### src/rtl/pc_fetch_sequencer.sv
// pc_fetch_sequencer
// Owns the program counter of the single-cycle core. It issues fetch
// addresses to the instruction cache, supplies PC+4 to the target adder and
// applies resolved branch/jump targets. The PC freezes while either cache is
// busy. A redirect that resolves during a data stall is buffered and applied
// when the stall releases.
module pc_fetch_sequencer #(
  parameter logic [31:0] RESET_PC = 32'h0000_0000,
  parameter int unsigned CNT_W    = 16
) (
  input  logic             CLK,
  input  logic             RESET,
  input  logic             INSTR_BUSYWAIT,
  input  logic             DATA_BUSYWAIT,
  input  logic             REDIRECT_VALID,
  input  logic [31:0]      REDIRECT_TARGET,
  output logic [31:0]      PC,
  output logic [31:0]      NEXT4PC,
  output logic             FETCH_READ,
  output logic             ALIGN_ERR,
  output logic [CNT_W-1:0] STALL_COUNT
);

  typedef enum logic [1:0] {
    ST_BOOT  = 2'd0,
    ST_RUN   = 2'd1,
    ST_STALL = 2'd2
  } state_t;

  state_t             state_q, state_d;
  logic [31:0]        pc_q, pc_d;
  logic               fetch_read_q, fetch_read_d;
  logic               pend_valid_q, pend_valid_d;
  logic [31:0]        pend_target_q, pend_target_d;
  logic               align_err_q, align_err_d;
  logic [CNT_W-1:0]   stall_cnt_q, stall_cnt_d;

  logic               stall;
  logic [31:0]        next4;
  logic [31:0]        live_target;
  logic [31:0]        live_next;
  logic               target_misaligned;
  // A redirect is only meaningful when the instruction itself is valid;
  // it is captured for later when the data side is what holds us up.
  logic               latch_redirect;

  assign stall             = INSTR_BUSYWAIT | DATA_BUSYWAIT;
  assign next4             = pc_q + 32'd4;
  assign live_target       = {REDIRECT_TARGET[31:2], 2'b00};
  assign live_next         = REDIRECT_VALID ? live_target : next4;
  assign target_misaligned = (REDIRECT_TARGET[1:0] != 2'b00);
  assign latch_redirect    = REDIRECT_VALID & ~INSTR_BUSYWAIT & DATA_BUSYWAIT;

  // Next-state and next-output computation for the fetch sequencer.
  always_comb begin
    state_d       = state_q;
    pc_d          = pc_q;
    pend_valid_d  = pend_valid_q;
    pend_target_d = pend_target_q;
    align_err_d   = align_err_q;
    stall_cnt_d   = stall_cnt_q;

    case (state_q)
      ST_BOOT: begin
        // One settling cycle after reset; busywait is deliberately ignored.
        state_d = ST_RUN;
      end

      ST_RUN: begin
        if (!stall) begin
          pc_d = live_next;
          if (REDIRECT_VALID && target_misaligned) begin
            align_err_d = 1'b1;
          end
        end else begin
          state_d = ST_STALL;
          if (latch_redirect) begin
            pend_valid_d  = 1'b1;
            pend_target_d = live_target;
            if (target_misaligned) begin
              align_err_d = 1'b1;
            end
          end
        end
      end

      ST_STALL: begin
        if (stall) begin
          // Keep the most recent redirect seen while only data is stalled.
          if (latch_redirect) begin
            pend_valid_d  = 1'b1;
            pend_target_d = live_target;
            if (target_misaligned) begin
              align_err_d = 1'b1;
            end
          end
        end else begin
          // A buffered redirect outranks whatever is presented on release.
          if (pend_valid_q) begin
            pc_d = pend_target_q;
          end else begin
            pc_d = live_next;
            if (REDIRECT_VALID && target_misaligned) begin
              align_err_d = 1'b1;
            end
          end
          pend_valid_d = 1'b0;
          state_d      = ST_RUN;
        end
      end

      default: begin
        state_d = ST_BOOT;
      end
    endcase

    // Saturating stall-cycle counter; BOOT cycles never count.
    if ((state_q != ST_BOOT) && stall && (stall_cnt_q != {CNT_W{1'b1}})) begin
      stall_cnt_d = stall_cnt_q + {{(CNT_W-1){1'b0}}, 1'b1};
    end

    // Fetch request is a registered function of the upcoming state.
    fetch_read_d = (state_d != ST_BOOT);
  end

  // State register with synchronous reset; reset discards any pending redirect.
  always_ff @(posedge CLK) begin
    if (RESET) begin
      state_q       <= ST_BOOT;
      pc_q          <= RESET_PC;
      fetch_read_q  <= 1'b0;
      pend_valid_q  <= 1'b0;
      pend_target_q <= 32'd0;
      align_err_q   <= 1'b0;
      stall_cnt_q   <= {CNT_W{1'b0}};
    end else begin
      state_q       <= state_d;
      pc_q          <= pc_d;
      fetch_read_q  <= fetch_read_d;
      pend_valid_q  <= pend_valid_d;
      pend_target_q <= pend_target_d;
      align_err_q   <= align_err_d;
      stall_cnt_q   <= stall_cnt_d;
    end
  end

  assign PC          = pc_q;
  assign NEXT4PC     = next4;
  assign FETCH_READ  = fetch_read_q;
  assign ALIGN_ERR   = align_err_q;
  assign STALL_COUNT = stall_cnt_q;

endmodule

### config.mk
export PLATFORM = asap7
export DESIGN_NAME = pc_fetch_sequencer
export DESIGN_NICKNAME = d
export VERILOG_FILES = /design/src/rtl/pc_fetch_sequencer.sv
export SDC_FILE = /design/constraint.sdc
export NUM_CORES = 1
export LEC_CHECK = 0
export ABC_AREA = 1
export BUFFER_PORTS_ARGS = -buffer_cell BUFx3_ASAP7_75t_R
export CORE_MARGIN = 1
export CORE_UTILIZATION = 30
export CORNER = BC
export CTS_CLUSTER_SIZE = 25
export DETAILED_ROUTE_END_ITERATION = 12
export PLACE_DENSITY_LB_ADDON = 0.08
export SYNTH_ARGS = -nofsm -noshare
export SYNTH_HDL_FRONTEND = slang
export SYNTH_SLANG_ARGS = --single-unit
### constraint.sdc
# times in ps, capacitances in fF
create_clock -name CLK -period 210 [get_ports CLK]
set_input_delay 10.5 -clock CLK [delete_from_list [all_inputs] [get_ports CLK]]
set_output_delay 10.5 -clock CLK [all_outputs]
set_load 3 [all_outputs]
==> results of run 1 <==
[cells in the mapped netlist, types with 9 or more instances]
cell	count	area [um2]
DFFHQNx1	83	24.2
XOR2x2	25	4.01
OAI21x1	46	5.37
BUFx2	33	2.41
OA211x2	22	2.57
NAND2x1	97	8.49
AOI21x1	39	4.55
OA21x2	74	7.55
NOR2x2	10	1.46
AND2x2	9	0.787
AO21x1	45	3.94
AND3x1	9	0.787
INVx1	88	3.85
NOR2x1	68	5.95
[worst min path at each step]
| stage | start | to | slack, ps | depth (start not counted) |
|---|---|---|---|---|
| 3_5_place_dp | REDIRECT_TARGET[2] | pend_target_q[2] | 28 | 3 |
| 4_1_cts | REDIRECT_TARGET[13] | pend_target_q[13] | 0.2 | 4 |
| 2_1_floorplan | REDIRECT_TARGET[2] | pend_target_q[2] | 13 | 2 |
| 5_1_grt | REDIRECT_TARGET[17] | pend_target_q[17] | 0.2 | 4 |
| 6_report | RESET | STALL_COUNT[2] | 0.001 | 3 |
| 3_3_place_gp | REDIRECT_TARGET[2] | pend_target_q[2] | 27 | 3 |
[critical path, stage by stage, from the launching register on]
cell and delay [ps]:
DFFHQNx1 48, NOR2x2 18, NAND2x2 17, NOR2x2 15
NAND2x2 20, BUFx6f 17, OAI21x1 7, NAND2x1 12
INVx1 7, BUFx3 15
[cell type report]
type | instances | area share (%)
flip-flops and latches | 83 | 22.6
well taps | 120 | 3.25
repair buffers | 274 | 22.2
clock buffers | 12 | 1.44
clock inverters | 4 | 0.339
multi-input cells | 467 | 46.2
inverters | 94 | 3.96
[routing by layer]
metal / up-vias / share of wire, % / track usage, %
M5: 0 / 2.7 / 1.76
M1: 2686 / - / -
M2: 3623 / 43 / 17.7
M6: 0 / 0 / 0
M3: 269 / 49 / 16.1
M4: 67 / 5.8 / 2.50
M7: - / 0 / 0
[sequential cells by signal, summed over array words and instances (netlist names)]
register       cells
PC                32
pend_target_q     30
STALL_COUNT       16
state_q            2
ALIGN_ERR          1
FETCH_READ         1
pend_valid_q       1
[logic make-up after synthesis]
| group | Yosys count | synth area share (%) |
|---|---|---|
| xor gates and xnor gates | 25 | 4.98 |
| and+or+nand+nor | 210 | 24.7 |
| buffers and inverters | 135 | 9.15 |
| AOI/OAI and AO/OA | 232 | 31.1 |
| DFF | 83 | 30.1 |
[through the flow]
step,instance area [um2],hold WS (ps)
2_1_floorplan,80.5,13.3
3_3_place_gp,94.7,27.3
3_5_place_dp,94.7,27.7
4_1_cts,105,0.166
5_1_grt,108,0.199
6_report,108,0.00105
[timing repair]
action                     4_1_cts  5_1_grt
setup buffers                   26       15
hold endpoints to repair        62        7
hold buffers                    72        7
cloned                           0        0
gates resized for setup         29        8
setup endpoints to repair       26       37
pin swaps                       22       29
[power breakdown]
group | internal, mW | switching (mW)
logic | 0.239 | 0.225
registers | 0.646 | 0.0364
clock network | 0.197 | 0.242
==> impl_metrics.csv, run 1 <==
group,metric,value,unit
status,status,"complete, but fails checks",
status,violations,"setup timing",
synthesis,syn_nets,722,
setup_path,rrSetupSlack,2,ps
final_layout,num_antenna_cells,0,
final_layout,layout_common_cells,"177 x BUFx3, 89 x NAND2x1, 84 x INVx1",
routing,wl_per_cell,2.05,um
final_layout,multi_input_area,49.7,um2
routing,m4_length,125,um
floorplanning,core_area,264,um2
clock_network,htreeDepth,3,
timing,fin_setup_tns,-540,ps
global_routing,grt_use_total,7.83,%
clock_network,cts_tree,"done",
final_layout,nFillCells,1430,
placement,dp_hpwl,1590,um
timing,finalMaxSlewViolations,0,
clock_network,clk_pin_slew,22,ps
synthesis,synthCells,685,
final_layout,layout-drive-gt1-share,51.1,%
timing,slew_headroom,63.6,%
setup_path,critical_path_class,"reg2out",
synthesis,syn_area,80.5,um2
floorplanning,fp.dieH,18.4,um
timing,finalWorstSetupSlack,-32.6,ps
setup_path,crit_end,"NEXT4PC[22]",
placement,routabilityCongestion,0.601,
floorplanning,start_util,30.5,%
routing,drt-total-wl,2170,um
final_layout,synthToLayoutAreaGrowth,33.6,%
routing,via_per_inst,6.30,
clock_network,cts_root_buf,"BUFx4",
final_layout,finalNonFillerCells,1054,
floorplanning,die_x,18.4,um
pwr,vdd_drop_max,4.34,mV
final_layout,postLayoutCoreUtil,40.7,%
global_routing,grt_pass1_vias,6522,
clock_network,cts_max_path_buffers,2,
routing,drt_iter0_drc,114,
pwr,power.leakage,75.2,nW
timing,fin_crit,243,ps
routing,vias,6645,
final_layout,fin_nets,966,
timing,period_share,116,%
global_routing,grt_max_degree,44,
synthesis,avgSynthCellArea,0.118,um2
job,maxCapViolations,0,
setup_path,worstReg2RegEnd,"PC[18]",
setup_path,r2r_start,"PC[3]",
setup_path,worstPathMaxFanout,5,
timing,max_freq,4120,MHz
global_routing,grt_pass1_wl,3370,um
routing,antenna_left,0,
setup_path,end_kind,"primary output",
final_layout,seqCellArea,24.3,um2
synthesis,ys_seq_area_share,30.1,%
synthesis,ys_ff_latch,83,
routing,wl_m3,1060,um
placement,portBuffers,118,
final_layout,final_common_cell,"BUFx3",
routing,wl_m2,922,um
synthesis,ys_types,28,
setup_path,rr_worst_depth,8,
pwr,power,1.58,mW
setup_path,cp.arrival,232,ps
floorplanning,num_rows,60,
synthesis,synthFlopType,"DFFHQNx1",
timing,report.final.setup_viol,24,
timing,worstMarginPinSlew,116,ps
timing,fin_skew,4.38,ps
clock_network,cts_sinks,83,
pwr,p_per_area,14700,nW/um2
clock_network,clock_latency,51,ps
floorplanning,dieArea,338,um2
worst_hold_path,hold_class,"in2reg",
setup_path,cp-startpoint,"PC[3]",
timing,finalHoldViolations,0,
floorplanning,ioPinCount,119,
synthesis,yosys_warnings,1,
setup_path,critPathRequiredTime,200,ps
global_routing,gr-total-overflow,0,
placement,place_ws,4.95,ps
routing,drcViolationCount,0,
routing,first_pass_iters,3,
timing,rsz0062_at_grt,"yes",
setup_path,cp-start-kind,"register",
placement,dp.cells,919,
synthesis,synthArstFlopShare,0,%
clock_network,cts_made_buffers,9,
No activity file was read; power rests on OpenSTA's default activity.
==> inputs of run 2 (changes only) <==
- REMOVE_ABC_BUFFERS: default -> 1
==> run 2 against run 1 <==
Net effect:
- the run still ends with setup timing unresolved
- clock-buffer cell count rose by 1
- flip-flop and latch count unchanged
- cell count is 0.38% lower
- first-iteration DRC count shrank 46%
- wire length shrank 0.46%
- via count up 1.0%
- largest cell class unchanged
- largest power group unchanged
==> impl_metrics.csv, run 2 (synthesis results as in run 1) <==
group,metric,value,unit
setup_path,critical_path_class,"reg2out",
setup_path,rrSetupSlack,5,ps
worst_hold_path,hold_depth,5,
final_layout,finalNonFillerCells,1050,
setup_path,worstReg2RegEnd,"PC[22]",
routing,via_per_inst,6.39,
clock_network,htreeDepth,3,
final_layout,layout_common_cells,"181 x BUFx3, 88 x NAND2x1, 85 x INVx1",
placement,portBuffers,118,
final_layout,largest_reg_flops,32,
routing,vias,6712,
global_routing,grt_max_degree,31,
routing,wl_m3,1090,um
timing,slew_headroom,65.8,%
routing,first_pass_iters,3,
setup_path,cp-start-kind,"register",
timing,finalWorstSetupSlack,-31.6,ps
timing,finalMaxSlewViolations,0,
timing,whs,2.38,ps
pwr,vdd_drop_max,4.17,mV
routing,drt-total-wl,2160,um
global_routing,gr-total-overflow,0,
timing,fin_crit,242,ps
timing,max_freq,4140,MHz
clock_network,cts_root_buf,"BUFx4",
final_layout,postLayoutCoreUtil,40.7,%
timing,worstMarginPinSlew,110,ps
placement,routabilityCongestion,0.543,
final_layout,num_antenna_cells,0,
routing,drt_iter0_drc,62,
clock_network,cts_max_path_buffers,2,
status,status,"complete, but fails checks",
timing,finalHoldViolations,0,
floorplanning,dieArea,338,um2
floorplanning,start_util,30.5,%
final_layout,layout-drive-gt1-share,51.4,%
final_layout,synthToLayoutAreaGrowth,33.5,%
pwr,power.leakage,75.1,nW
clock_network,cts_made_buffers,9,
clock_network,clk_pin_slew,23,ps
setup_path,rr_worst_depth,11,
floorplanning,ioPinCount,119,
routing,wl_per_cell,2.05,um
timing,period_share,115,%
clock_network,cts_tree,"done",
pwr,p_per_area,15000,nW/um2
setup_path,cp.arrival,231,ps
global_routing,grt_pass1_wl,3390,um
setup_path,critPathRequiredTime,200,ps
status,violations,"setup timing",
pwr,power,1.61,mW
routing,antenna_left,0,
routing,m4_length,108,um
worst_hold_path,hold_class,"in2reg",
placement,dp.cells,920,
floorplanning,core_area,264,um2
timing,report.final.setup_viol,24,
final_layout,fin_nets,962,
timing,fin_setup_tns,-477,ps
timing,fin_skew,3.85,ps
floorplanning,die_x,18.4,um
worst_hold_path,hp-start,"REDIRECT_TARGET[26]",
setup_path,worstPathMaxFanout,4,
routing,wl_m2,880,um
global_routing,grt_pass1_vias,6744,
setup_path,end_kind,"primary output",
clock_network,clock_latency,50,ps
final_layout,final_common_cell,"BUFx3",
global_routing,grt_use_total,7.79,%
job,maxCapViolations,0,
floorplanning,fp.dieH,18.4,um
clock_network,cts_sinks,83,
setup_path,r2r_start,"PC[16]",
worst_hold_path,hold_end,"PC[26]",
placement,dp_hpwl,1600,um
routing,drcViolationCount,0,
floorplanning,num_rows,60,
timing,rsz0062_at_grt,"yes",
-- run 2: worst max-delay path by stage --
stage	slack (ps)	depth (start not counted)	end	start
2_1_floorplan	-114	5	PC[12]	state_q[1]
3_3_place_gp	7	7	STALL_COUNT[1]	STALL_COUNT[1]
3_5_place_dp	4	7	STALL_COUNT[1]	STALL_COUNT[1]
4_1_cts	-34	9	NEXT4PC[22]	PC[3]
5_1_grt	-44	9	NEXT4PC[22]	PC[3]
6_report	-32	9	NEXT4PC[22]	PC[16]
-- run 2: power by group --
group	internal [mW]	leakage (nW)	total (mW)	switching [mW]
logic	0.235	59.2	0.461	0.226
clock network	0.232	1.77	0.470	0.239
registers	0.646	14.1	0.681	0.0348
total	1.11	75.1	1.61	0.499
-- run 2: layout make-up --
cell class	count	area (um2)
Timing Repair Buffer	270	23.3
Tap cell	120	3.50
Fill cell	1409	157
Clock inverter	3	0.292
Inverter	94	4.24
Sequential cell	83	24.4
Multi-Input combinational cell	467	49.9
Clock buffer	13	1.82
-- run 2: timing repair --
action | 4_1_cts | 5_1_grt
setup buffers | 33 | 7
hold buffers | 71 | 4
pin swaps | 30 | 13
hold endpoints to repair | 59 | 4
gates resized for setup | 30 | 11
setup endpoints to repair | 23 | 32
-- run 2: critical path, cell delays in order (launching register included) --
cell and delay, ps:
DFFHQNx2 52, NOR2x1 17, NAND2x1 17, NOR2x1 14, NAND2x2 16, BUFx3 17, OAI21x1 8, NAND2x1 14
INVx1 8, BUFx3 15
-- run 2: layer usage --
layer  track usage [%]  vias to the layer above  share of wire [%]
M7                   0                        -                  0
M3                16.5                      278                 50
M6                   0                        0                  0
M4                1.64                       83                5.0
M2                17.1                     3673                 41
M1                   -                     2678                  -
M5                2.48                        0                3.7
-- run 2: through the flow --
| step | area [um2] | setup WS, ps |
|---|---|---|
| 2_1_floorplan | 77.3 | -114 |
| 3_3_place_gp | 94.7 | 7.27 |
| 3_5_place_dp | 94.7 | 3.94 |
| 4_1_cts | 106 | -34.2 |
| 5_1_grt | 107 | -43.7 |
| 6_report | 107 | -31.6 |
==> inputs of run 3 (changes only) <==
- CORE_MARGIN: 1 -> default
- SKIP_LAST_GASP: default -> 1
==> run 3 against run 2 <==
Net effect:
- flip-flop and latch count stayed put
- critical endpoint unchanged
- wire length barely moved
- clock skew down 0.14 ps
- largest power group unchanged
- cell count did not move
- the run still ends with setup timing unresolved
==> impl_metrics.csv, run 3 (synthesis results as in run 1) <==
group,metric,value,unit
floorplanning,start_util,30.5,%
placement,portBuffers,118,
setup_path,cp-startpoint,"PC[16]",
setup_path,r2r_start,"PC[16]",
final_layout,layout-drive-gt1-share,51.4,%
clock_network,cts_made_buffers,9,
pwr,p_per_area,15000,nW/um2
timing,slew_headroom,65.7,%
final_layout,largest_reg_flops,32,
clock_network,cts_tree,"done",
routing,first_pass_iters,2,
clock_network,clock_latency,50,ps
timing,rsz0062_at_grt,"yes",
worst_hold_path,hold_class,"in2reg",
floorplanning,ioPinCount,119,
global_routing,grt_max_degree,31,
routing,drt-total-wl,2150,um
final_layout,final_common_cell,"BUFx3",
routing,via_per_inst,6.38,
timing,fin_crit,242,ps
global_routing,grt_pass1_wl,3380,um
routing,vias,6697,
placement,place_area,94.7,um2
final_layout,layout_common_cells,"185 x BUFx3, 88 x NAND2x1, 85 x INVx1",
routing,drt_iter0_drc,65,
placement,routabilityCongestion,0.543,
setup_path,critPathRequiredTime,200,ps
routing,wl_per_cell,2.05,um
timing,max_freq,4130,MHz
floorplanning,dieArea,338,um2
final_layout,fin_nets,962,
routing,antenna_left,0,
setup_path,cp-start-kind,"register",
job,maxCapViolations,0,
pwr,power,1.61,mW
global_routing,grt_use_total,7.78,%
pwr,power.leakage,74.8,nW
timing,period_share,115,%
timing,report.final.setup_viol,24,
global_routing,grt_pass1_vias,6742,
clock_network,htreeDepth,3,
clock_network,cts_sinks,83,
timing,fin_skew,3.71,ps
timing,finalHoldViolations,0,
global_routing,gr-total-overflow,0,
setup_path,cp.arrival,231,ps
status,violations,"setup timing",
floorplanning,die_x,18.4,um
timing,finalMaxSlewViolations,0,
floorplanning,num_rows,60,
timing,worstMarginPinSlew,110,ps
clock_network,cts_root_buf,"BUFx4",
final_layout,design_area,107,um2
worst_hold_path,hp-start,"REDIRECT_TARGET[26]",
floorplanning,core_area,264,um2
setup_path,worstPathMaxFanout,4,
timing,finalWorstSetupSlack,-31.8,ps
clock_network,cts_max_path_buffers,2,
placement,dp_hpwl,1600,um
setup_path,end_kind,"primary output",
status,status,"complete, but fails checks",
floorplanning,fp.dieH,18.4,um
setup_path,critical_path_class,"reg2out",
routing,drcViolationCount,0,
final_layout,num_antenna_cells,0,
final_layout,synthToLayoutAreaGrowth,33.2,%
clock_network,clk_pin_slew,22,ps
final_layout,nFillCells,1407,
pwr,vdd_drop_max,4.14,mV
timing,whs,2.41,ps
-- run 3: cell types whose count changed in the layout (fill, tap and decap cells not counted) --
cell,change
BUFx3,+4
BUFx6f,-4
-- run 3: final cells by class --
class / instances / area, um2 / area share, %
inverter: 94 / 4.24 / 3.96
clock inverter: 3 / 0.292 / 0.272
tap: 120 / 3.50 / 3.26
timing repair buffer: 270 / 23.1 / 21.6
clock buffer: 13 / 1.82 / 1.70
multi-input combinational: 467 / 49.9 / 46.5
sequential: 83 / 24.4 / 22.7
-- run 3: per-layer routing --
layer	routed length, um	up-vias	track usage [%]	share of wire, %
M7	0	-	0	0
M4	106	83	1.64	4.9
M5	80	0	2.48	3.7
M1	-	2678	-	-
M3	1090	272	16.5	50
M2	881	3664	17.1	41
M6	0	0	0	0
-- run 3: worst max-delay path, stage by stage, from the launching register on --
cell      delay, ps
DFFHQNx2         52
NOR2x1           18
NAND2x1          17
NOR2x1           14
NAND2x2          16
BUFx3            17
OAI21x1           8
NAND2x1          14
INVx1             8
BUFx3            15
-- run 3: power breakdown --
group	internal (mW)	switching, mW
Clock	0.231	0.238
Combinational	0.232	0.225
Sequential	0.646	0.0347
Total	1.11	0.498
-- run 3: stage by stage --
step	setup WS [ps]	instances	utilization, %	TNS [ps]
after floorplan	-114	644	-	-5181
after global placement	7.27	920	35.8	0
after detailed placement	3.94	920	35.8	0
after CTS	-34.2	1040	40.1	-553
after global routing	-43.7	1050	40.6	-765
final	-31.8	1050	40.6	-480
-- run 3: path summary, 6_finish.rpt --
check	endpoint	slack [ps]	cells past startpoint
max	NEXT4PC[22]	-32	9
min	PC[26]	2	5
max reg2reg	PC[22]	5	11
min reg2reg	pend_target_q[12]	37	1
-- run 3: timing repair --
item | 4_1_cts | 5_1_grt
setup buffers | 33 | 7
endpoints found under the hold margin | 59 | 4
hold buffers | 71 | 4
endpoints found under the setup margin | 23 | 32
pin swaps | 29 | 12
resized for setup | 25 | 12
